This design was run with modified .lib files in place of the original ASAP7 PDK's. Gate delays, capacitances and power were changed (see the excerpt below), so these are not the results of the original ASAP7. The PDK's .lef, .gds and wire RC files are unchanged.

==> src/rtl/relu_result_writeback.sv <==
// relu_result_writeback
//   Captures one ReLU result word per dot-product unit on each tpu_done
//   pulse and writes them out one at a time, lowest active unit first, to
//   raster-ordered addresses starting at a programmable base. Pulses
//   layer_done once the programmed number of words has been written.
//
// Ports
//   clk, reset        clock (rising edge), asynchronous active-low reset
//   start             begin a new layer (aborts any layer in progress)
//   out_base_addr     first write address, latched on start
//   num_outputs       words to write this layer, latched on start
//   active_units      unit mask sampled with tpu_done
//   tpu_done          relu_in valid for one cycle
//   relu_in           packed per-unit result words
//   wr_en/addr/data   write request to output memory
//   wr_ready          memory accepts the presented write this cycle
//   busy              block is not idle
//   layer_done        one-cycle pulse at layer completion
//   overflow          sticky: results arrived while still draining
module relu_result_writeback #(
  parameter int DATA_WIDTH   = 16,
  parameter int IMAGE_WIDTH  = 8,
  parameter int IMAGE_HEIGHT = 8,
  parameter int NUM_UNITS    = 2,
  localparam int AW          = $clog2(IMAGE_WIDTH * IMAGE_HEIGHT)
) (
  input  logic                                 clk,
  input  logic                                 reset,
  input  logic                                 start,
  input  logic [AW-1:0]                        out_base_addr,
  input  logic [AW:0]                          num_outputs,
  input  logic [NUM_UNITS-1:0]                 active_units,
  input  logic                                 tpu_done,
  input  logic [NUM_UNITS-1:0][DATA_WIDTH-1:0] relu_in,
  output logic                                 wr_en,
  output logic [AW-1:0]                        wr_addr,
  output logic [DATA_WIDTH-1:0]                wr_data,
  input  logic                                 wr_ready,
  output logic                                 busy,
  output logic                                 layer_done,
  output logic                                 overflow
);

  localparam int SW = (NUM_UNITS > 1) ? $clog2(NUM_UNITS) : 1;

  typedef enum logic [1:0] {
    S_IDLE  = 2'd0,
    S_WAIT  = 2'd1,
    S_DRAIN = 2'd2,
    S_DONE  = 2'd3
  } state_t;

  state_t                               state_q, state_d;
  logic [AW-1:0]                        base_q, base_d;
  logic [AW:0]                          total_q, total_d;
  logic [AW:0]                          written_q, written_d;
  logic [NUM_UNITS-1:0]                 pending_q, pending_d;
  logic [NUM_UNITS-1:0][DATA_WIDTH-1:0] hold_q, hold_d;
  logic                                 overflow_q, overflow_d;

  logic [SW-1:0]        sel;
  logic [NUM_UNITS-1:0] pending_clr;
  logic [AW:0]          written_inc;

  // Lowest set pending bit picks the unit to write next.
  always_comb begin
    sel = '0;
    for (int i = NUM_UNITS - 1; i >= 0; i--) begin
      if (pending_q[i]) sel = SW'(i);
    end
  end

  always_comb begin
    pending_clr      = pending_q;
    pending_clr[sel] = 1'b0;
  end

  assign written_inc = written_q + (AW+1)'(1);

  // Write port is a pure function of registered state; wr_ready only
  // affects the next state, never these outputs.
  always_comb begin
    wr_en   = 1'b0;
    wr_addr = '0;
    wr_data = '0;
    if (state_q == S_DRAIN) begin
      wr_en   = 1'b1;
      wr_addr = base_q + written_q[AW-1:0];
      wr_data = hold_q[sel];
    end
  end

  assign busy       = (state_q != S_IDLE);
  assign layer_done = (state_q == S_DONE);
  assign overflow   = overflow_q;

  always_comb begin
    state_d    = state_q;
    base_d     = base_q;
    total_d    = total_q;
    written_d  = written_q;
    pending_d  = pending_q;
    hold_d     = hold_q;
    overflow_d = overflow_q;

    // start has priority over everything, including a same-cycle tpu_done.
    if (start) begin
      base_d     = out_base_addr;
      total_d    = num_outputs;
      written_d  = '0;
      pending_d  = '0;
      overflow_d = 1'b0;
      state_d    = (num_outputs == '0) ? S_DONE : S_WAIT;
    end else begin
      unique case (state_q)
        S_IDLE: begin
          // tpu_done while idle is silently ignored.
        end
        S_WAIT: begin
          if (tpu_done) begin
            hold_d    = relu_in;
            pending_d = active_units;
            if (active_units != '0) state_d = S_DRAIN;
          end
        end
        S_DRAIN: begin
          if (tpu_done) overflow_d = 1'b1;
          if (wr_ready) begin
            written_d = written_inc;
            pending_d = pending_clr;
            if (written_inc == total_q) begin
              // Layer complete: leftover results of this batch are dropped.
              pending_d = '0;
              state_d   = S_DONE;
            end else if (pending_clr == '0) begin
              state_d = S_WAIT;
            end
          end
        end
        S_DONE: begin
          if (tpu_done) overflow_d = 1'b1;
          state_d = S_IDLE;
        end
        default: state_d = S_IDLE;
      endcase
    end
  end

  always_ff @(posedge clk or negedge reset) begin
    if (!reset) begin
      state_q    <= S_IDLE;
      base_q     <= '0;
      total_q    <= '0;
      written_q  <= '0;
      pending_q  <= '0;
      hold_q     <= '0;
      overflow_q <= 1'b0;
    end else begin
      state_q    <= state_d;
      base_q     <= base_d;
      total_q    <= total_d;
      written_q  <= written_d;
      pending_q  <= pending_d;
      hold_q     <= hold_d;
      overflow_q <= overflow_d;
    end
  end

endmodule

==> config.mk <==
export PLATFORM = asap7
export DESIGN_NAME = relu_result_writeback
export DESIGN_NICKNAME = d
export VERILOG_FILES = /design/src/rtl/relu_result_writeback.sv
export SDC_FILE = /design/constraint.sdc
export NUM_CORES = 1
export LEC_CHECK = 0
export BC_NLDM_LIB_FILES = /design/modified/asap7sc7p5t_AO_RVT_FF_nldm_211120.lib /design/modified/asap7sc7p5t_INVBUF_RVT_FF_nldm_220122.lib /design/modified/asap7sc7p5t_OA_RVT_FF_nldm_211120.lib /design/modified/asap7sc7p5t_SIMPLE_RVT_FF_nldm_211120.lib /design/modified/asap7sc7p5t_SEQ_RVT_FF_nldm_220123.lib
export BUFFER_PORTS_ARGS = -buffer_cell BUFx2_ASAP7_75t_R
export CAP_MARGIN = 0
export CORE_MARGIN = 1
export CORE_UTILIZATION = 25
export CORNER = BC
export CTS_CLUSTER_DIAMETER = 5
export DETAILED_ROUTE_END_ITERATION = 10
export GPL_TIMING_DRIVEN = 1
export SLEW_MARGIN = 20
export SYNTH_ARGS = -nofsm -noshare
export SYNTH_HDL_FRONTEND = slang
export SYNTH_SLANG_ARGS = --single-unit
==> constraint.sdc <==
# times in ps, capacitances in fF
create_clock -name clk -period 894 [get_ports clk]
set_input_delay 44.7 -clock clk [delete_from_list [all_inputs] [get_ports clk]]
set_output_delay 44.7 -clock clk [all_outputs]
set_load 10 [all_outputs]
==> asap7_excerpts/config.mk <==
# From asap7/config.mk (excerpt)
# A value set with ?= is a default, which the design's own settings replace.
export DONT_USE_CELLS          = *x1p*_ASAP7* *xp*_ASAP7*
export DONT_USE_CELLS          += SDF* ICG*
export PLACE_DENSITY ?= 0.60
export MIN_ROUTING_LAYER       ?= M2
export MIN_CLK_ROUTING_LAYER   ?= M4
export MAX_ROUTING_LAYER       ?= M7
==> asap7_excerpts/tech.lef <==
# From asap7/lef/asap7_tech_1x_201209.lef (excerpt)
LAYER M1
  TYPE ROUTING ;
  DIRECTION VERTICAL ;
  PITCH 0.036 ;
  WIDTH 0.018 ;
END M1
LAYER M2
  TYPE ROUTING ;
  DIRECTION HORIZONTAL ;
  WIDTH 0.018 ;
  PITCH 0.045 0.036 ;
END M2
LAYER M3
  TYPE ROUTING ;
  DIRECTION VERTICAL ;
  PITCH 0.036 ;
  WIDTH 0.018 ;
END M3
LAYER M4
  TYPE ROUTING ;
  DIRECTION HORIZONTAL ;
  PITCH 0.048 ;
  WIDTH 0.024 ;
END M4
LAYER M5
  TYPE ROUTING ;
  DIRECTION VERTICAL ;
  PITCH 0.048 ;
  WIDTH 0.024 ;
END M5
LAYER M6
  TYPE ROUTING ;
  DIRECTION HORIZONTAL ;
  PITCH 0.064 ;
  WIDTH 0.032 ;
END M6
LAYER M7
  TYPE ROUTING ;
  DIRECTION VERTICAL ;
  PITCH 0.064 ;
  WIDTH 0.032 ;
  TYPE ROUTING ;
  DIRECTION VERTICAL ;
END M7
# From asap7/lef/asap7sc7p5t_28_R_1x_220121a.lef (excerpt)
SITE asap7sc7p5t
  CLASS CORE ;
  SIZE 0.054 BY 0.270 ;
END asap7sc7p5t
==> asap7_excerpts/setRC.tcl <==
# From asap7/setRC.tcl (excerpt)
# kohm/um and fF/um, for estimates until the routed wires are extracted.
set_layer_rc -layer M2 -resistance 4.62311E-02 -capacitance 1.84542E-01
set_layer_rc -layer M3 -resistance 3.63251E-02 -capacitance 1.53955E-01
set_layer_rc -layer M4 -resistance 2.03083E-02 -capacitance 1.89434E-01
set_layer_rc -layer M5 -resistance 1.93005E-02 -capacitance 1.71593E-01
set_layer_rc -layer M6 -resistance 1.18619E-02 -capacitance 1.76146E-01
set_layer_rc -layer M7 -resistance 1.25311E-02 -capacitance 1.47030E-01
set_wire_rc -signal -resistance 3.23151E-02 -capacitance 1.73323E-01
set_wire_rc -clock -resistance 5.13971E-02 -capacitance 1.44549E-01
==> asap7_excerpts/modified/cells.lib <==
/* Modified .lib (not the original ASAP7 values) */
/* Excerpt of the modified library that the flow read. It holds, for a selection of cell families,
   the type with the most instances after synthesis (run 1). Some cells of the worst setup path
   after layout (run 1) are included. Delay tables are given for some arcs of that path, cut to the
   rows and columns near its slews and loads. Of an arc's conditions, only those that set its delay
   on the path are kept. The other tables are samples, cut to their first index points. All files
   have the units and conditions of the first. Other cells, attributes and tables are omitted. */
/* /design/modified/asap7sc7p5t_AO_RVT_FF_nldm_211120.lib (modified) */
library (asap7sc7p5t_AO_RVT_FF_nldm_211120) {
  delay_model : table_lookup;
  capacitive_load_unit (1,ff);
  leakage_power_unit : "1pW";
  time_unit : "1ps";
  voltage_unit : "1V";
  nom_voltage : 0.77;
  lu_table_template (delay_template_7x7_x1) {
    variable_1 : input_net_transition;
    variable_2 : total_output_net_capacitance;
  }
  power_lut_template (power_template_7x7_x1) {
    variable_1 : input_transition_time;
    variable_2 : total_output_net_capacitance;
  }
  cell (AO21x1_ASAP7_75t_R) {
    area : 0.08748;
    leakage_power () {
      value : 59.0509;
    }
    pin (Y) {
      direction : output;
      function : "(A1 * A2) + (B)";
      max_capacitance : 46.08;
      timing () {
        related_pin : "A1";
        timing_sense : positive_unate;
        timing_type : combinational;
        cell_rise (delay_template_7x7_x1) {
          index_1 ("5, 10");
          index_2 ("0.72, 1.44");
          values ( \
            "16.6124, 19.6771", \
            "17.7953, 20.8649" \
          );
        }
      }
      internal_power () {
        related_pin : "B";
        when : "(!A1 * !A2)";
        rise_power (power_template_7x7_x1) {
          index_1 ("5, 10");
          index_2 ("0.72, 1.44");
          values ( \
            "0.117089, 0.122598", \
            "0.111467, 0.116" \
          );
        }
      }
    }
    pin (A1) {
      direction : input;
      capacitance : 0.613808;
    }
    pin (A2) {
      direction : input;
      capacitance : 0.627831;
    }
    pin (B) {
      direction : input;
      capacitance : 0.628118;
    }
  }
}
/* /design/modified/asap7sc7p5t_INVBUF_RVT_FF_nldm_220122.lib (modified) */
library (asap7sc7p5t_INVBUF_RVT_FF_nldm_211120) {
  lu_table_template (delay_template_7x7_x1) {
    variable_1 : input_net_transition;
    variable_2 : total_output_net_capacitance;
  }
  cell (BUFx2_ASAP7_75t_R) {
    area : 0.0729;
    leakage_power () {
      value : 50.4476;
    }
    pin (Y) {
      direction : output;
      function : "A";
      max_capacitance : 92.16;
      timing () {
        related_pin : "A";
        timing_sense : positive_unate;
        timing_type : combinational;
        cell_fall (delay_template_7x7_x1) {
          index_1 ("5, 10");
          index_2 ("5.76, 11.52");
          values ( \
            "37.0941, 50.3533", \
            "40.1698, 53.425" \
          );
        }
      }
    }
    pin (A) {
      direction : input;
      capacitance : 0.438552;
    }
  }
  cell (INVx1_ASAP7_75t_R) {
    area : 0.04374;
    leakage_power () {
      value : 27.7238;
    }
    pin (Y) {
      direction : output;
      function : "!A";
      max_capacitance : 46.08;
      timing () {
        related_pin : "A";
        timing_sense : negative_unate;
        timing_type : combinational;
        cell_rise (delay_template_7x7_x1) {
          index_1 ("5, 10, 20, 40");
          index_2 ("0.72, 1.44");
          values ( \
            "7.56765, 10.4451", \
            "9.72121, 12.8954", \
            "12.7689, 16.9853", \
            "17.0264, 22.6177" \
          );
        }
      }
    }
    pin (A) {
      direction : input;
      capacitance : 0.587996;
    }
  }
}
/* /design/modified/asap7sc7p5t_OA_RVT_FF_nldm_211120.lib (modified) */
library (asap7sc7p5t_OA_RVT_FF_nldm_211120) {
  lu_table_template (delay_template_7x7_x1) {
    variable_1 : input_net_transition;
    variable_2 : total_output_net_capacitance;
  }
  cell (OA211x2_ASAP7_75t_R) {
    area : 0.11664;
    leakage_power () {
      value : 48.3428;
    }
    pin (Y) {
      direction : output;
      function : "(A1 * B * C) + (A2 * B * C)";
      max_capacitance : 92.16;
      timing () {
        related_pin : "A1";
        timing_sense : positive_unate;
        timing_type : combinational;
        cell_rise (delay_template_7x7_x1) {
          index_1 ("5, 10");
          index_2 ("1.44, 2.88, 5.76");
          values ( \
            "19.1654, 22.0211, 26.7375", \
            "20.5709, 23.3318, 28.071" \
          );
        }
      }
    }
    pin (A1) {
      direction : input;
      capacitance : 0.416698;
    }
    pin (A2) {
      direction : input;
      capacitance : 0.439223;
    }
    pin (B) {
      direction : input;
      capacitance : 0.336503;
    }
    pin (C) {
      direction : input;
      capacitance : 0.344391;
    }
  }
}
/* /design/modified/asap7sc7p5t_SIMPLE_RVT_FF_nldm_211120.lib (modified) */
library (asap7sc7p5t_SIMPLE_RVT_FF_nldm_250407) {
  lu_table_template (delay_template_7x7) {
    variable_1 : input_net_transition;
    variable_2 : total_output_net_capacitance;
  }
  power_lut_template (power_template_7x7) {
    variable_1 : input_transition_time;
    variable_2 : total_output_net_capacitance;
  }
  cell (AND2x2_ASAP7_75t_R) {
    area : 0.08748;
    cell_leakage_power : 54.8337;
    leakage_power () {
      value : 54.8337;
    }
    pin (Y) {
      direction : output;
      function : "(A * B)";
      max_capacitance : 92.16;
      timing () {
        related_pin : "B";
        timing_sense : positive_unate;
        timing_type : combinational;
        cell_fall (delay_template_7x7) {
          index_1 ("10, 20");
          index_2 ("1.44, 2.88, 5.76");
          values ( \
            "18.6858, 21.3779, 25.9666", \
            "22.5235, 25.1972, 29.8061" \
          );
        }
      }
    }
    pin (A) {
      direction : input;
      capacitance : 0.469387;
    }
    pin (B) {
      direction : input;
      capacitance : 0.478919;
    }
  }
  cell (FAx1_ASAP7_75t_R) {
    area : 0.20412;
    cell_leakage_power : 68.3521;
    leakage_power () {
      value : 68.3521;
    }
    pin (CON) {
      direction : output;
      function : "(!A * !B) + (!A * !CI) + (!B * !CI)";
      max_capacitance : 46.08;
    }
    pin (SN) {
      direction : output;
      function : "(A * B * !CI) + (A * !B * CI) + (!A * B * CI) + (!A * !B * !CI)";
      max_capacitance : 46.08;
    }
    pin (A) {
      direction : input;
      capacitance : 1.45073;
    }
    pin (B) {
      direction : input;
      capacitance : 1.59181;
    }
    pin (CI) {
      direction : input;
      capacitance : 1.17242;
    }
  }
  cell (MAJx2_ASAP7_75t_R) {
    area : 0.13122;
    pin (Y) {
      direction : output;
      function : "(A * B) + (A * C) + (B * C)";
      max_capacitance : 92.16;
      timing () {
        related_pin : "C";
        timing_sense : positive_unate;
        timing_type : combinational;
        when : "(!A * B)";
        cell_fall (delay_template_7x7) {
          index_1 ("5, 10, 20");
          index_2 ("1.44, 2.88");
          values ( \
            "27.8545, 31.494", \
            "29.7908, 33.427", \
            "33.2834, 36.9119" \
          );
        }
      }
    }
    pin (A) {
      direction : input;
      capacitance : 0.468663;
    }
    pin (B) {
      direction : input;
      capacitance : 0.887997;
    }
    pin (C) {
      direction : input;
      capacitance : 0.764713;
    }
  }
  cell (NAND2x1_ASAP7_75t_R) {
    area : 0.08748;
    cell_leakage_power : 43.8137;
    leakage_power () {
      value : 43.8137;
    }
    pin (Y) {
      direction : output;
      function : "(!A) + (!B)";
      max_capacitance : 46.08;
      timing () {
        related_pin : "A";
        timing_sense : negative_unate;
        timing_type : combinational;
        cell_rise (delay_template_7x7) {
          index_1 ("5, 10, 20");
          index_2 ("0.72, 1.44");
          values ( \
            "10.6243, 13.3674", \
            "12.8698, 15.6292", \
            "16.8432, 20.1265" \
          );
        }
      }
    }
    pin (A) {
      direction : input;
      capacitance : 1.0574;
    }
    pin (B) {
      direction : input;
      capacitance : 1.05894;
    }
  }
  cell (NOR2x1_ASAP7_75t_R) {
    area : 0.08748;
    cell_leakage_power : 17.4317;
    leakage_power () {
      value : 17.4317;
    }
    pin (Y) {
      direction : output;
      function : "(!A * !B)";
      max_capacitance : 46.08;
      timing () {
        related_pin : "A";
        timing_sense : negative_unate;
        timing_type : combinational;
        cell_rise (delay_template_7x7) {
          index_1 ("5, 10, 20");
          index_2 ("0.72, 1.44");
          values ( \
            "10.228, 13.0756", \
            "12.0652, 15.0037", \
            "14.432, 17.9356" \
          );
        }
      }
      internal_power () {
        related_pin : "B";
        rise_power (power_template_7x7) {
          index_1 ("5, 10, 20");
          index_2 ("0.72, 1.44, 2.88");
          values ( \
            "0.390461, 0.399484, 0.406742", \
            "0.380428, 0.387911, 0.397773", \
            "0.378655, 0.382452, 0.388741" \
          );
        }
      }
    }
    pin (A) {
      direction : input;
      capacitance : 0.729925;
    }
    pin (B) {
      direction : input;
      capacitance : 0.739807;
    }
  }
  cell (OR2x2_ASAP7_75t_R) {
    area : 0.08748;
    pin (Y) {
      direction : output;
      function : "(A) + (B)";
      max_capacitance : 92.16;
      timing () {
        related_pin : "A";
        timing_sense : positive_unate;
        timing_type : combinational;
        cell_fall (delay_template_7x7) {
          index_1 ("40, 80");
          index_2 ("1.44, 2.88, 5.76");
          values ( \
            "27.003, 29.9216, 34.7608", \
            "32.704, 35.7796, 40.786" \
          );
        }
      }
    }
    pin (A) {
      direction : input;
      capacitance : 0.442072;
    }
    pin (B) {
      direction : input;
      capacitance : 0.440472;
    }
  }
  cell (OR3x1_ASAP7_75t_R) {
    area : 0.08748;
    cell_leakage_power : 61.1576;
    leakage_power () {
      value : 61.1576;
    }
    pin (Y) {
      direction : output;
      function : "(A) + (B) + (C)";
      max_capacitance : 46.08;
    }
    pin (A) {
      direction : input;
      capacitance : 0.503345;
    }
    pin (B) {
      direction : input;
      capacitance : 0.472154;
    }
    pin (C) {
      direction : input;
      capacitance : 0.497626;
    }
  }
  cell (TIEHIx1_ASAP7_75t_R) {
    area : 0.04374;
    cell_leakage_power : 0.467017;
    leakage_power () {
      value : 0.467017;
    }
    pin (H) {
      direction : output;
      function : "1";
    }
  }
  cell (XNOR2x2_ASAP7_75t_R) {
    area : 0.16038;
    cell_leakage_power : 118.861;
    leakage_power () {
      value : 118.861;
    }
    pin (Y) {
      direction : output;
      function : "(A * B) + (!A * !B)";
      max_capacitance : 92.16;
      timing () {
        related_pin : "B";
        timing_sense : non_unate;
        timing_type : combinational;
        cell_rise (delay_template_7x7) {
          index_1 ("10, 20, 40");
          index_2 ("1.44, 2.88, 5.76");
          values ( \
            "33.9269, 37.462, 43.8064", \
            "38.0364, 41.5693, 47.9185", \
            "43.655, 47.1916, 53.544" \
          );
        }
      }
    }
    pin (A) {
      direction : input;
      capacitance : 0.735923;
    }
    pin (B) {
      direction : input;
      capacitance : 0.689751;
    }
  }
}
/* /design/modified/asap7sc7p5t_SEQ_RVT_FF_nldm_220123.lib (modified) */
library (asap7sc7p5t_SEQ_RVT_FF_nldm_220123) {
  lu_table_template (delay_template_7x7) {
    variable_1 : input_net_transition;
    variable_2 : total_output_net_capacitance;
  }
  power_lut_template (passive_power_template_7x1) {
    variable_1 : input_transition_time;
  }
  cell (DFFASRHQNx1_ASAP7_75t_R) {
    area : 0.37908;
    leakage_power () {
      value : 74.3617;
    }
    pin (QN) {
      direction : output;
      function : "IQN";
      max_capacitance : 46.08;
      timing () {
        related_pin : "CLK";
        timing_sense : non_unate;
        timing_type : rising_edge;
        cell_fall (delay_template_7x7) {
          index_1 ("20, 40, 80");
          index_2 ("2.88, 5.76, 11.52, 23.04");
          values ( \
            "66.4288, 78.949, 99.1413, 135.156", \
            "71.8077, 84.338, 104.543, 140.602", \
            "78.9731, 91.4976, 111.724, 147.803" \
          );
        }
      }
    }
    pin (CLK) {
      direction : input;
      capacitance : 0.352206;
      internal_power () {
        when : "(!D * !RESETN * !SETN * !QN)";
        rise_power (passive_power_template_7x1) {
          index_1 ("5, 10, 20");
          values ( \
            "0.317775, 0.313177, 0.308723" \
          );
        }
      }
    }
    pin (D) {
      direction : input;
      capacitance : 0.4364;
    }
    pin (RESETN) {
      direction : input;
      capacitance : 0.562036;
    }
    pin (SETN) {
      direction : input;
      capacitance : 0.815122;
    }
    ff (IQN,IQNN) {
      clear : "!SETN";
      clocked_on : "CLK";
      next_state : "!D";
      preset : "!RESETN";
    }
  }
}
Results with the modified .lib:
### Word-level counts from Yosys, hierarchy flattened

Cells that the tools add are included.

* register bits: 57
* input bits: 52
* output and inout bits: 26

* $add $sub $neg: 2
* order comparisons: 2
* equal/unequal tests: 8
* multiplexer cells: 28
* bitwise gates (word level): 3
* reductions and logical operators: 17

Operators by type and width (count)
* 2-to-1 mux 16 bit: 3
* 2-to-1 mux 2 bit: 11
* 2-to-1 mux 7 bit: 3
* nonzero test 2 bit: 6
* inequality test 3 bit (second input constant): 3
* adder 7 x 1 -> 7 bit (second input constant): 1
* == test 7 bit: 1
* logical NOT 7 bit: 1
* 2-to-1 mux 1 bit: 7
* adder 6 bit: 1
* 2-to-1 mux 6 bit: 1
* case mux 2 bit (3 select lines): 1
* AND reduction 3 bit: 2
* AND reduction 5 bit: 1
* == test 2 bit (second input constant): 2
* inequality test 4 x 2 -> 1 bit (second input constant): 1
* case mux 2 bit (2 select lines): 1
* AND reduction 2 bit: 2
* nonzero test 4 bit: 1
* nonzero test 3 bit: 1
* bitwise AND 2 bit: 1
* == test 2 x 1 -> 1 bit (second input constant): 1
* logical NOT 2 bit: 1
* < comparator 1 x 2 -> 1 bit (second input constant): 1
* other kinds (6): 6

### Depth between registers and ports, before layout

Gate-level depths: netlist (run 1).

* depth in word-level cells: 14
* mapped depth: 12
* gate-level depth less buffers: 10

### Worst setup path after synthesis (run 1)

OpenSTA, ideal clock, no wires.

* path kind: register to output
* start point: register written_q[0]
* end point: output wr_addr[5]
* arrival time: 369.8 ps
* data required time: 849.3 ps
* path slack: 479.5 ps
* stages on the path, launching flop included: 13
* cells stage by stage: DFFASRHQNx1 -> BUFx6f -> OR2x2 -> BUFx2 -> MAJx2 -> MAJx2 -> INVx1 -> FAx1 -> INVx1 -> FAx1 -> XNOR2x2 -> XNOR2x2 -> AND2x2

* cells in the longest elaborated chain, start to end: 2

RTL lines
* from (decl): RTL line 56 `logic [AW:0] written_q, written_d;`
* from (signal assigned): RTL line 162 `written_q <= written_d;`
* adder 6 bit: RTL line 88 `wr_addr = base_q + written_q[AW-1:0];`
* 2-to-1 mux 6 bit: RTL line 86 `if (state_q == S_DRAIN) begin`
* to (decl): RTL line 36 `output logic [AW-1:0] wr_addr,`

No other way between the ends.

### Worst setup path after layout (run 1)

Ends and elaborated chain as after synthesis.

### Cells and area after synthesis (run 1), for the excerpt's cell types

Instances and area
* DFFASRHQNx1: count 57, area 21.608 um2
* AO21x1: count 49, area 4.287 um2
* NOR2x1: count 46, area 4.024 um2
* INVx1: count 31, area 1.356 um2
* BUFx2: count 29, area 2.114 um2
* NAND2x1: count 24, area 2.100 um2
* OA211x2: count 20, area 2.333 um2
* AND2x2: count 12, area 1.050 um2
* XNOR2x2: count 10, area 1.604 um2
* OR3x1: count 9, area 0.787 um2
* FAx1: count 3, area 0.612 um2
* OR2x2: count 3, area 0.262 um2
* MAJx2: count 2, area 0.262 um2
* TIEHIx1: count 1, area 0.044 um2
* other types (21): count 47, area 5.701 um2
* all cells: count 343, area 48.143 um2

### Cell delays on the worst setup path of the routed design (run 1)

Extracted parasitics: loads include the wires, and delays are computed at the effective capacitance, not at the whole load.

* path kind: register to output
* launch clock arrival: 86.5 ps

Arcs
* DFFASRHQNx1: timing arc CLK to QN, transitions rise to fall, wire delay to the input 0.0 ps, input transition 22.5 ps, fanout 10, load 6.92 fF, cell delay 83.4 ps
* OR2x2: timing arc A to Y, transitions fall to fall, wire delay to the input 0.7 ps, input transition 61.9 ps, fanout 2, load 2.33 fF, cell delay 31.9 ps
* MAJx2: timing arc C to Y, transitions fall to fall, wire delay to the input 0.3 ps, input transition 13.3 ps, fanout 1, load 0.82 fF, cell delay 29.4 ps
* MAJx2: timing arc C to Y, transitions fall to fall, wire delay to the input 0.1 ps, input transition 13.3 ps, fanout 1, load 0.64 fF, cell delay 28.9 ps
* INVx1: timing arc A to Y, transitions fall to rise, wire delay to the input 0.0 ps, input transition 11.8 ps, fanout 1, load 1.23 fF, cell delay 12.6 ps
* FAx1: timing arc CI to CON, transitions rise to fall, wire delay to the input 0.1 ps, input transition 15.6 ps, fanout 1, load 0.67 fF, cell delay 19.8 ps
* INVx1: timing arc A to Y, transitions fall to rise, wire delay to the input 0.0 ps, input transition 33.4 ps, fanout 1, load 1.36 fF, cell delay 20.1 ps
* FAx1: timing arc CI to CON, transitions rise to fall, wire delay to the input 0.1 ps, input transition 24.2 ps, fanout 1, load 0.71 fF, cell delay 23.0 ps
* XNOR2x2: timing arc B to Y, transitions fall to rise, wire delay to the input 0.0 ps, input transition 37.2 ps, fanout 1, load 0.76 fF, cell delay 41.2 ps
* XNOR2x2: timing arc B to Y, transitions rise to fall, wire delay to the input 0.1 ps, input transition 12.1 ps, fanout 1, load 0.51 fF, cell delay 38.2 ps
* AND2x2: timing arc B to Y, transitions fall to fall, wire delay to the input 0.0 ps, input transition 10.7 ps, fanout 1, load 0.55 fF, cell delay 17.3 ps
* BUFx2: timing arc A to Y, transitions fall to fall, wire delay to the input 0.0 ps, input transition 9.1 ps, fanout 1, load 10.28 fF, cell delay 49.2 ps

* arrival time: 484.3 ps
* data required time: 849.3 ps
* path slack: 365.0 ps

Results with the modified .lib:
==> results of run 1 <==
## stage by stage
step / util (%) / std cells / hold slack [ps] / instance area (um2)
3_5_place_dp: 29.36 / 538 / 70.79 / 55.89
6_report: 33.70 / 642 / 7.615 / 64.15
5_1_grt: 33.70 / 642 / 1.105 / 64.15
3_3_place_gp: 29.36 / 538 / 70.76 / 55.89
4_1_cts: 32.93 / 622 / 0.1748 / 62.69
2_1_floorplan: - / 399 / 22.73 / 50.59
## sequential cells by signal, summed over array words and instances, names as in the netlist
name       cells
hold_q        32
total_q        7
written_q      7
base_q         6
pending_q      2
state_q        2
overflow       1
## per-layer routing
metal | vias up | routed length (um) | global-route usage, %
M4 | 32 | 109 | 2.535
M7 | - | 0 | 0
M1 | 1427 | - | -
M3 | 181 | 498 | 10.23
M6 | 0 | 0 | 0
M5 | 0 | 29 | 1.481
M2 | 2018 | 410 | 11.35
## worst min path at each step
| stage | cells after the start | endpoint | slack (ps) |
|---|---|---|---|
| 3_5_place_dp | 2 | base_q[0] | 71 |
| 5_1_grt | 3 | written_q[4] | 1 |
| 6_report | 3 | written_q[3] | 8 |
| 2_1_floorplan | 0 | base_q[0] | 23 |
| 3_3_place_gp | 2 | base_q[0] | 71 |
| 4_1_cts | 3 | hold_q[6] | 0.2 |
## power groups by stage
stage / logic (mW) / clock network, mW / registers [mW]
after floorplan: 0.114 / 0 / 0.137
after global placement: 0.124 / 0 / 0.143
after detailed placement: 0.125 / 0 / 0.143
after CTS: 0.131 / 0.0683 / 0.141
after global routing: 0.139 / 0.0714 / 0.142
final: 0.132 / 0.0667 / 0.141
## placed cells by master (no fill, tap or decap), types with 2 or more instances in the layout
master and count:
XOR2x2 4, AO33x2 2, AO21x1 49, INVx1 31, NAND2x1 24, FAx1 3, BUFx4 9, XNOR2x2 10
BUFx12 2, XNOR2x1 2, AND3x1 5, OA211x2 20, INVx2 3, BUFx2 168, NOR2x1 46, OR2x2 3
AOI21x1 4, MAJx2 2, DFFASRHQNx1 57, AND5x1 2, OR3x1 9, TIEHIx1 57, OR4x1 2, OR5x1 2
AND4x2 2, AND2x2 12
## worst min-delay path, delay by kind of cell
family                 cells  cell delay, ps
buffers and inverters      1              25
AOI/OAI and AO/OA          1              24
and+or+nand+nor            1              19
## what timing repair did
action	in CTS	in global routing
hold buffers	69	20
setup endpoints to repair	0	0
hold endpoints to repair	47	20
## cells by family (layout without fill, tap and decap cells)
kind of cell	after synthesis	count (layout)	share of synthesized area, %
adder cells (fa/ha/maj)	5	5	1.817
AND/OR/NAND/NOR	109	109	20.41
AO/OA/AOI/OAI	80	80	17.17
flip-flops	57	57	44.88
buffers and inverters	75	216	10.24
other	1	57	0.09085
XOR/XNOR	16	16	5.391
## cell type report
class	count	area (um2)	share of cell area [%]
Clock buffer	14	1.706	2.659
Clock inverter	1	0.07290	0.1136
Inverter	34	1.531	2.386
Multi-Input combinational cell	210	21.58	33.64
Sequential cell	57	21.61	33.68
Tap cell	102	2.974	4.636
Tie cell	57	2.493	3.886
Timing Repair Buffer	167	12.19	19.00
==> metrics.cfg, run 1 <==
[clock_network]
cts_resized = 0
cts.sinks = 57
postCtsSetupBuffers = 0
numCtsBuffers = 9
clock_path_buffers = 2
cts_tree = done
clkSlewWorstSetupHoldPaths_ps = 24
cts_max_level = 3
clk_latency_ps = 88
cts_root_buffer = BUFx4

[placed_design]
io_buffers = 77
hpwlAfterDp_um = 743.5
gp_congestion = 0.5304
dp_slack_ps = 457.7

[cells_and_area]
area_growth_pct = 33.25
finalNetCount = 591
fillers = 880
n_antenna_cell = 0
drive_gt1_share_pct = 45.19

[grt]
grt_first_pass_wirelength_mm = 1.655
grt_usage_pct = 5.218
grt_max_degree = 65
gr-total-overflow = 0
grt_pass1_vias = 3377

[drt]
ant_nets = 0
via_count = 3658
dr.pass1.iters = 3
wl_per_cell_um = 1.631
drc = 0
initialDrtViolationCount = 83
wirelength_mm = 1.047
routed_via_density = 5.698

[sta]
finalCritPeriodShare_pct = 59.18
maxSlewHeadroom_pct = 27.86
layout_setup_ws_ps = 365.0
setup_viol = 0
timing.fmax_mhz = 1890
tightest_slew_ps = 230.8
skew_ps = 4.174
hold_viol_final = 0
fin_crit_ps = 529.0
maxSlewViolCount = 0
fin_setup_tns_ps = 0
rsz0062_at_grt = false

[synthesis]
synth-seq-cells = 57
synthesis.instances = 343
yosys.area.top_type = DFFASRHQNx1
synth_cell_type_count = 35
yosysSeqAreaShare_pct = 44.88
synth_area_per_cell_um2 = 0.1404
yosys_warnings = 1
synth.top_cell.area_share_pct = 44.88
synthTopCellsByArea = DFFASRHQNx1, AO21x1, NOR2x1
ys_top_cells_by_count = DFFASRHQNx1, AO21x1, NOR2x1, INVx1, BUFx2
yosysMostFrequentCell = DFFASRHQNx1
syn_area_um2 = 48.14
async_flop_share_pct = 100.0
ys.flop_type = DFFASRHQNx1

[worst_setup_path]
crit_cells = 11
crit_fanout = 10
crit_end = wr_addr[5]
slowest_stage = DFFASRHQNx1
worstSetupPathType = flip-flop to output port
cp.required_ps = 849
reg2reg_from = state_q[1]
crit_family = adder cells
crit_start = written_q[0]
r2r_cells = 7
crit_chain = OR2x2 > MAJx2 > MAJx2 > INVx1 > FAx1 > INVx1 > FAx1 > XNOR2x2 > XNOR2x2 > AND2x2 > BUFx2
arrival_ps = 484
r2r-end = written_q[6]
cp_num_buf_inv = 3
slowest_delay_ps = 83
r2r_slack_ps = 538
worstSetupStartpointType = flip-flop
worstSetupEndpointType = output port

[power]
leakage_nw = 17.81
p_per_area_nw_per_um2 = 5285
clockPowerShare_pct = 19.7
p_sw_mw = 0.1226
peakVddDrop_mv = 1.114
pwr-share-seq_pct = 41.4
totalPowerFinal_mw = 0.3391
comb_power_share_pct = 38.9
internal-power_mw = 0.2164
swShare_pct = 36.17

[floorplanning]
core_area_um2 = 190.4
die_x_um = 15.88
start_util_pct = 25.29
floorplan.die_area_um2 = 252.1
die_h_um = 15.88
ioPinCount = 78
placementRows = 51

[worst_hold_path]
min-delay-start = wr_ready
hold_path_class = primary input to flip-flop

[outcome]
outcome = completed

[run]
drv_cap = 0

Power figures use the tool's default switching activity.
==> inputs of run 2 (changes only) <==
- clock period: 894 -> 450 ps (I/O delays scaled with it)
Results with the modified .lib:
==> metrics.cfg, run 2 (same netlist as run 1, synthesis figures left out) <==
[worst_hold_path]
min-delay-start = num_outputs[2]
whs_path_depth = 4  ; +1
whs_endpoint = total_q[2]
hold_path_class = primary input to flip-flop

[worst_setup_path]
worstSetupPathType = flip-flop to output port
r2r-end = written_q[6]
r2r_slack_ps = 97  ; -441 ps
reg2reg_from = state_q[1]
arrival_ps = 427  ; -57 ps
r2r_cells = 7  ; unchanged
worstSetupEndpointType = output port
worstSetupStartpointType = flip-flop
cp.required_ps = 428  ; -422 ps
crit_fanout = 2  ; -8
crit_start = written_q[0]

[drt]
m3_wirelength_um = 518  ; +4.0%
drt-m2-wl_um = 439  ; +7.1%
initialDrtViolationCount = 118  ; +42%
via_count = 3887  ; +6.3%
dr.pass1.iters = 3  ; unchanged
ant_nets = 0  ; unchanged
wl_m4_um = 121  ; +11%
wl_per_cell_um = 1.616  ; -0.91%
routed_via_density = 5.674  ; -0.41%
wirelength_mm = 1.107  ; +5.7%
drc = 0  ; unchanged

[sta]
maxSlewViolCount = 0  ; unchanged
tightest_slew_ps = 221.5  ; -9.312 ps
hold_viol_final = 0  ; unchanged
fin_setup_tns_ps = 0  ; unchanged
fin_crit_ps = 450.0
timing.fmax_mhz = 2222
rsz0062_at_grt = true
maxSlewHeadroom_pct = 30.77  ; +2.9 points
skew_ps = 4.479  ; +0.3051 ps
setup_viol = 0  ; unchanged
hold_ws_ps = 5.759  ; -1.855 ps
finalCritPeriodShare_pct = 99.99

[clock_network]
cts_root_buffer = BUFx4
clk_latency_ps = 88  ; about the same
clock_path_buffers = 2  ; unchanged
cts.sinks = 57  ; unchanged
cts_tree = done
numCtsBuffers = 9  ; unchanged
cts_max_level = 3  ; unchanged
clkSlewWorstSetupHoldPaths_ps = 26  ; +2 ps

[placed_design]
hpwlAfterDp_um = 760.5  ; +2.3%
placed_cell_area_um2 = 56.24  ; +0.63%
gp_congestion = 0.5339  ; +0.66%
io_buffers = 77  ; unchanged

[cells_and_area]
largest_register_ffs = 32  ; unchanged
top_register = hold_q
drive_gt1_share_pct = 49.40  ; +4.2 points
n_antenna_cell = 0  ; unchanged
utilization_pct = 35.65  ; +1.9 points
area_growth_pct = 40.95
fin_area_um2 = 67.86  ; +5.8%
final_cell_mix = BUFx2, DFFASRHQNx1, TIEHIx1
reg_top3 = hold_q (32), total_q (7), written_q (7)
layout_commonest_cell = BUFx2
finalNetCount = 633  ; +7.1%

[outcome]
outcome = completed

[grt]
grt_first_pass_wirelength_mm = 1.768  ; +6.8%
grt_usage_pct = 5.520  ; +0.30 points
grt_max_degree = 65  ; unchanged
grt_pass1_vias = 3781  ; +12%
gr-total-overflow = 0  ; unchanged

[floorplanning]
die_x_um = 15.88  ; unchanged
placementRows = 51  ; unchanged
floorplan.die_area_um2 = 252.1  ; unchanged
core_area_um2 = 190.4  ; unchanged
start_util_pct = 25.29  ; unchanged
die_h_um = 15.88  ; unchanged
ioPinCount = 78  ; unchanged

[power]
peakVddDrop_mv = 1.813  ; +63%
p_per_area_nw_per_um2 = 10400  ; +97%
leakage_nw = 19.63  ; +10%

[run]
drv_cap = 0  ; unchanged

run 2: cell count changes in the layout (fill, tap and decap cells not counted), sizes merged:
cell  before  now
BUF      181  223
INV       35   36
run 2: power breakdown:
group	switching (mW)	total [mW]	internal [mW]
logic	0.150	0.280	0.130
registers	0.0432	0.278	0.234
clock network	0.0591	0.148	0.0892
total	0.253	0.706	0.453
run 2: area by class of cell:
class / instances / area [um2]
sequential: 57 / 21.61
clock inverter: 2 / 0.1604
clock buffer: 14 / 1.866
fill: 900 / 122.5
inverter: 34 / 1.545
multi-input combinational: 210 / 21.64
tap: 102 / 2.974
tie: 57 / 2.493
timing repair buffer: 209 / 15.57
run 2: metal layers:
metal | track usage, % | vias up | part of all wire, %
M5 | 1.415 | 0 | 2.5
M2 | 12.41 | 2135 | 40
M4 | 2.598 | 36 | 11
M3 | 10.67 | 206 | 47
M1 | - | 1510 | -
M7 | 0 | - | 0
M6 | 0 | 0 | 0
run 2: critical path: stages (launching register included):
cell and delay (ps):
DFFASRHQNx1 57, OR2x2 24, MAJx2 29, MAJx2 30
INVx2 11, FAx1 18, INVx1 21, FAx1 23
XNOR2x2 40, XNOR2x2 40, AND2x4 18, BUFx12f 29
run 2: metrics by stage:
stage	total power [mW]	worst slack, ps	instances
after floorplan	0.4986	57.74	399
after global placement	0.5316	60.46	542
after detailed placement	0.5345	58.17	542
after CTS	0.7073	-5.432	667
after global routing	0.7327	-18.74	685
final	0.7059	0.02448	685
run 2: worst max-delay path by stage:
stage / to / slack, ps
4_1_cts: wr_addr[5] / -5
3_5_place_dp: wr_addr[5] / 58
5_1_grt: wr_addr[5] / -19
6_report: wr_addr[5] / 0.02
3_3_place_gp: wr_addr[5] / 60
2_1_floorplan: wr_addr[5] / 58
run 2: what timing repair did:
| action | in CTS | in global routing |
|---|---|---|
| pin swaps | 4 | 0 |
| setup endpoints to repair | 2 | 2 |
| hold endpoints to repair | 92 | 18 |
| hold buffers | 105 | 18 |
| resized for setup | 6 | 1 |
| setup buffers | 4 | 0 |
==> inputs of run 3 (changes only) <==
- BUFFER_PORTS_ARGS: -buffer_cell BUFx2_ASAP7_75t_R -> unset
- DONT_BUFFER_PORTS: unset -> 1
Results with the modified .lib:
==> metrics.cfg, run 3 (same netlist as run 1, synthesis figures left out) <==
[outcome]
outcome = completed

[cells_and_area]
drive_gt1_share_pct = 48.61  ; -0.79 points
layout_commonest_cell = BUFx2
reg_top3 = hold_q (32), total_q (7), written_q (7)
utilization_pct = 35.14  ; -0.51 points
top_register = hold_q
fin_area_um2 = 66.89  ; -1.4%
fillers = 855  ; -5.0%
n_antenna_cell = 0  ; unchanged
final_cell_mix = BUFx2, DFFASRHQNx1, TIEHIx1
largest_register_ffs = 32  ; unchanged
finalNetCount = 624  ; -1.4%
area_growth_pct = 38.95

[drt]
dr.pass1.iters = 3  ; unchanged
routed_via_density = 5.694  ; +0.34%
initialDrtViolationCount = 44  ; -63%
drc = 0  ; unchanged
ant_nets = 0  ; unchanged
wl_per_cell_um = 1.694  ; +4.8%
wirelength_mm = 1.145  ; +3.4%
via_count = 3849  ; -0.98%
drt-m2-wl_um = 404  ; -8.0%
wl_m4_um = 151  ; +25%
m3_wirelength_um = 553  ; +6.8%

[power]
p_per_area_nw_per_um2 = 10790  ; +3.7%
leakage_nw = 18.85  ; -4.0%
peakVddDrop_mv = 1.833  ; +1.1%

[sta]
maxSlewViolCount = 0  ; unchanged
tightest_slew_ps = 253.5  ; +31.94 ps
fin_setup_tns_ps = 0  ; unchanged
skew_ps = 3.820  ; -0.6597 ps
maxSlewHeadroom_pct = 20.79  ; -10 points
hold_viol_final = 0  ; unchanged
finalCritPeriodShare_pct = 95.79  ; -4.2 points
fin_crit_ps = 431.0  ; -18.93 ps
rsz0062_at_grt = false
setup_viol = 0  ; unchanged
timing.fmax_mhz = 2320  ; +4.4%

[clock_network]
clkSlewWorstSetupHoldPaths_ps = 26  ; about the same
cts_tree = done
cts_root_buffer = BUFx4
cts_max_level = 3  ; unchanged
cts.sinks = 57  ; unchanged
clk_latency_ps = 89  ; about the same
clock_path_buffers = 2  ; unchanged
numCtsBuffers = 9  ; unchanged

[floorplanning]
start_util_pct = 25.29  ; unchanged
ioPinCount = 78  ; unchanged
core_area_um2 = 190.4  ; unchanged
die_h_um = 15.88  ; unchanged
floorplan.die_area_um2 = 252.1  ; unchanged
die_x_um = 15.88  ; unchanged
placementRows = 51  ; unchanged

[grt]
gr-total-overflow = 0  ; unchanged
grt_max_degree = 65  ; unchanged
grt_usage_pct = 5.243  ; -0.28 points
grt_first_pass_wirelength_mm = 1.656  ; -6.3%
grt_pass1_vias = 3335  ; -12%

[worst_setup_path]
r2r_cells = 8  ; +1
cp.required_ps = 428  ; about the same
crit_fanout = 2  ; unchanged
worstSetupStartpointType = flip-flop
worstSetupPathType = flip-flop to output port
worstSetupEndpointType = output port
arrival_ps = 409  ; -19 ps

[placed_design]
hpwlAfterDp_um = 727.5  ; -4.3%
io_buffers = 0  ; -100%
gp_congestion = 0.5226  ; -2.1%
placed_cell_area_um2 = 50.53  ; -10%

[worst_hold_path]
hold_path_class = primary input to flip-flop
whs_path_depth = 4  ; unchanged

[run]
drv_cap = 0  ; unchanged

run 3: path summary, 6_finish.rpt:
kind	endpoint	startpoint	slack, ps
worst max-delay path	wr_addr[5]	base_q[0]	19
worst min-delay path	hold_q[26]	relu_in[26]	6
worst max register to register	written_q[3]	state_q[1]	77
worst min register to register	state_q[0]	state_q[0]	81
max in group asynchronous	state_q[0]	reset	370
min in group asynchronous	hold_q[5]	reset	32
run 3: critical path, stage by stage, from the launching register on:
cell	delay (ps)
DFFASRHQNx1	58
OR2x2	22
MAJx2	24
MAJx2	26
INVx2	10
FAx1	22
INVx1	19
FAx1	28
XNOR2x2	49
XNOR2x2	34
AND2x4	26
run 3: routing by layer:
layer | part of all wire [%] | vias up | GRT usage (%)
M1 | - | 1493 | -
M2 | 35 | 2105 | 10.88
M3 | 48 | 215 | 10.04
M4 | 13 | 36 | 3.580
M5 | 3.1 | 0 | 1.333
M6 | 0 | 0 | 0
M7 | 0 | - | 0
run 3: what timing repair did:
item / in CTS / in global routing
gates cloned: 0 / 0
pin swaps: 0 / 4
hold endpoints to repair: 113 / 55
endpoints found under the setup margin: 1 / 1
hold buffers: 101 / 91
setup buffers: 1 / 3
run 3: power breakdown:
group          leakage, nW  internal, mW  switching (mW)
logic                 15.5         0.152           0.159
registers             2.50         0.235          0.0440
clock network        0.856        0.0737          0.0586
run 3: layout make-up:
class | count | area, um2 | share of cell area (%)
well taps | 102 | 2.974 | 4.446
clock buffers | 13 | 1.575 | 2.354
tie cells | 57 | 2.493 | 3.727
clock inverters | 3 | 0.2187 | 0.3269
multi-input cells | 210 | 21.64 | 32.35
repair buffers | 200 | 14.84 | 22.19
inverters | 34 | 1.545 | 2.310
flip-flops and latches | 57 | 21.61 | 32.30
run 3: per-stage QoR:
| stage | worst slack [ps] | cells | power, mW | hold WS (ps) |
|---|---|---|---|---|
| final | 18.95 | 676 | 0.7216 | 5.852 |
| after global routing | 0.4287 | 676 | 0.7515 | 0.1118 |
| after CTS | 2.106 | 582 | 0.7042 | -54.83 |
| after detailed placement | 94.00 | 464 | 0.5087 | 1.316 |
| after global placement | 96.33 | 464 | 0.5058 | 1.233 |
| after floorplan | 57.74 | 399 | 0.4986 | 0.5254 |
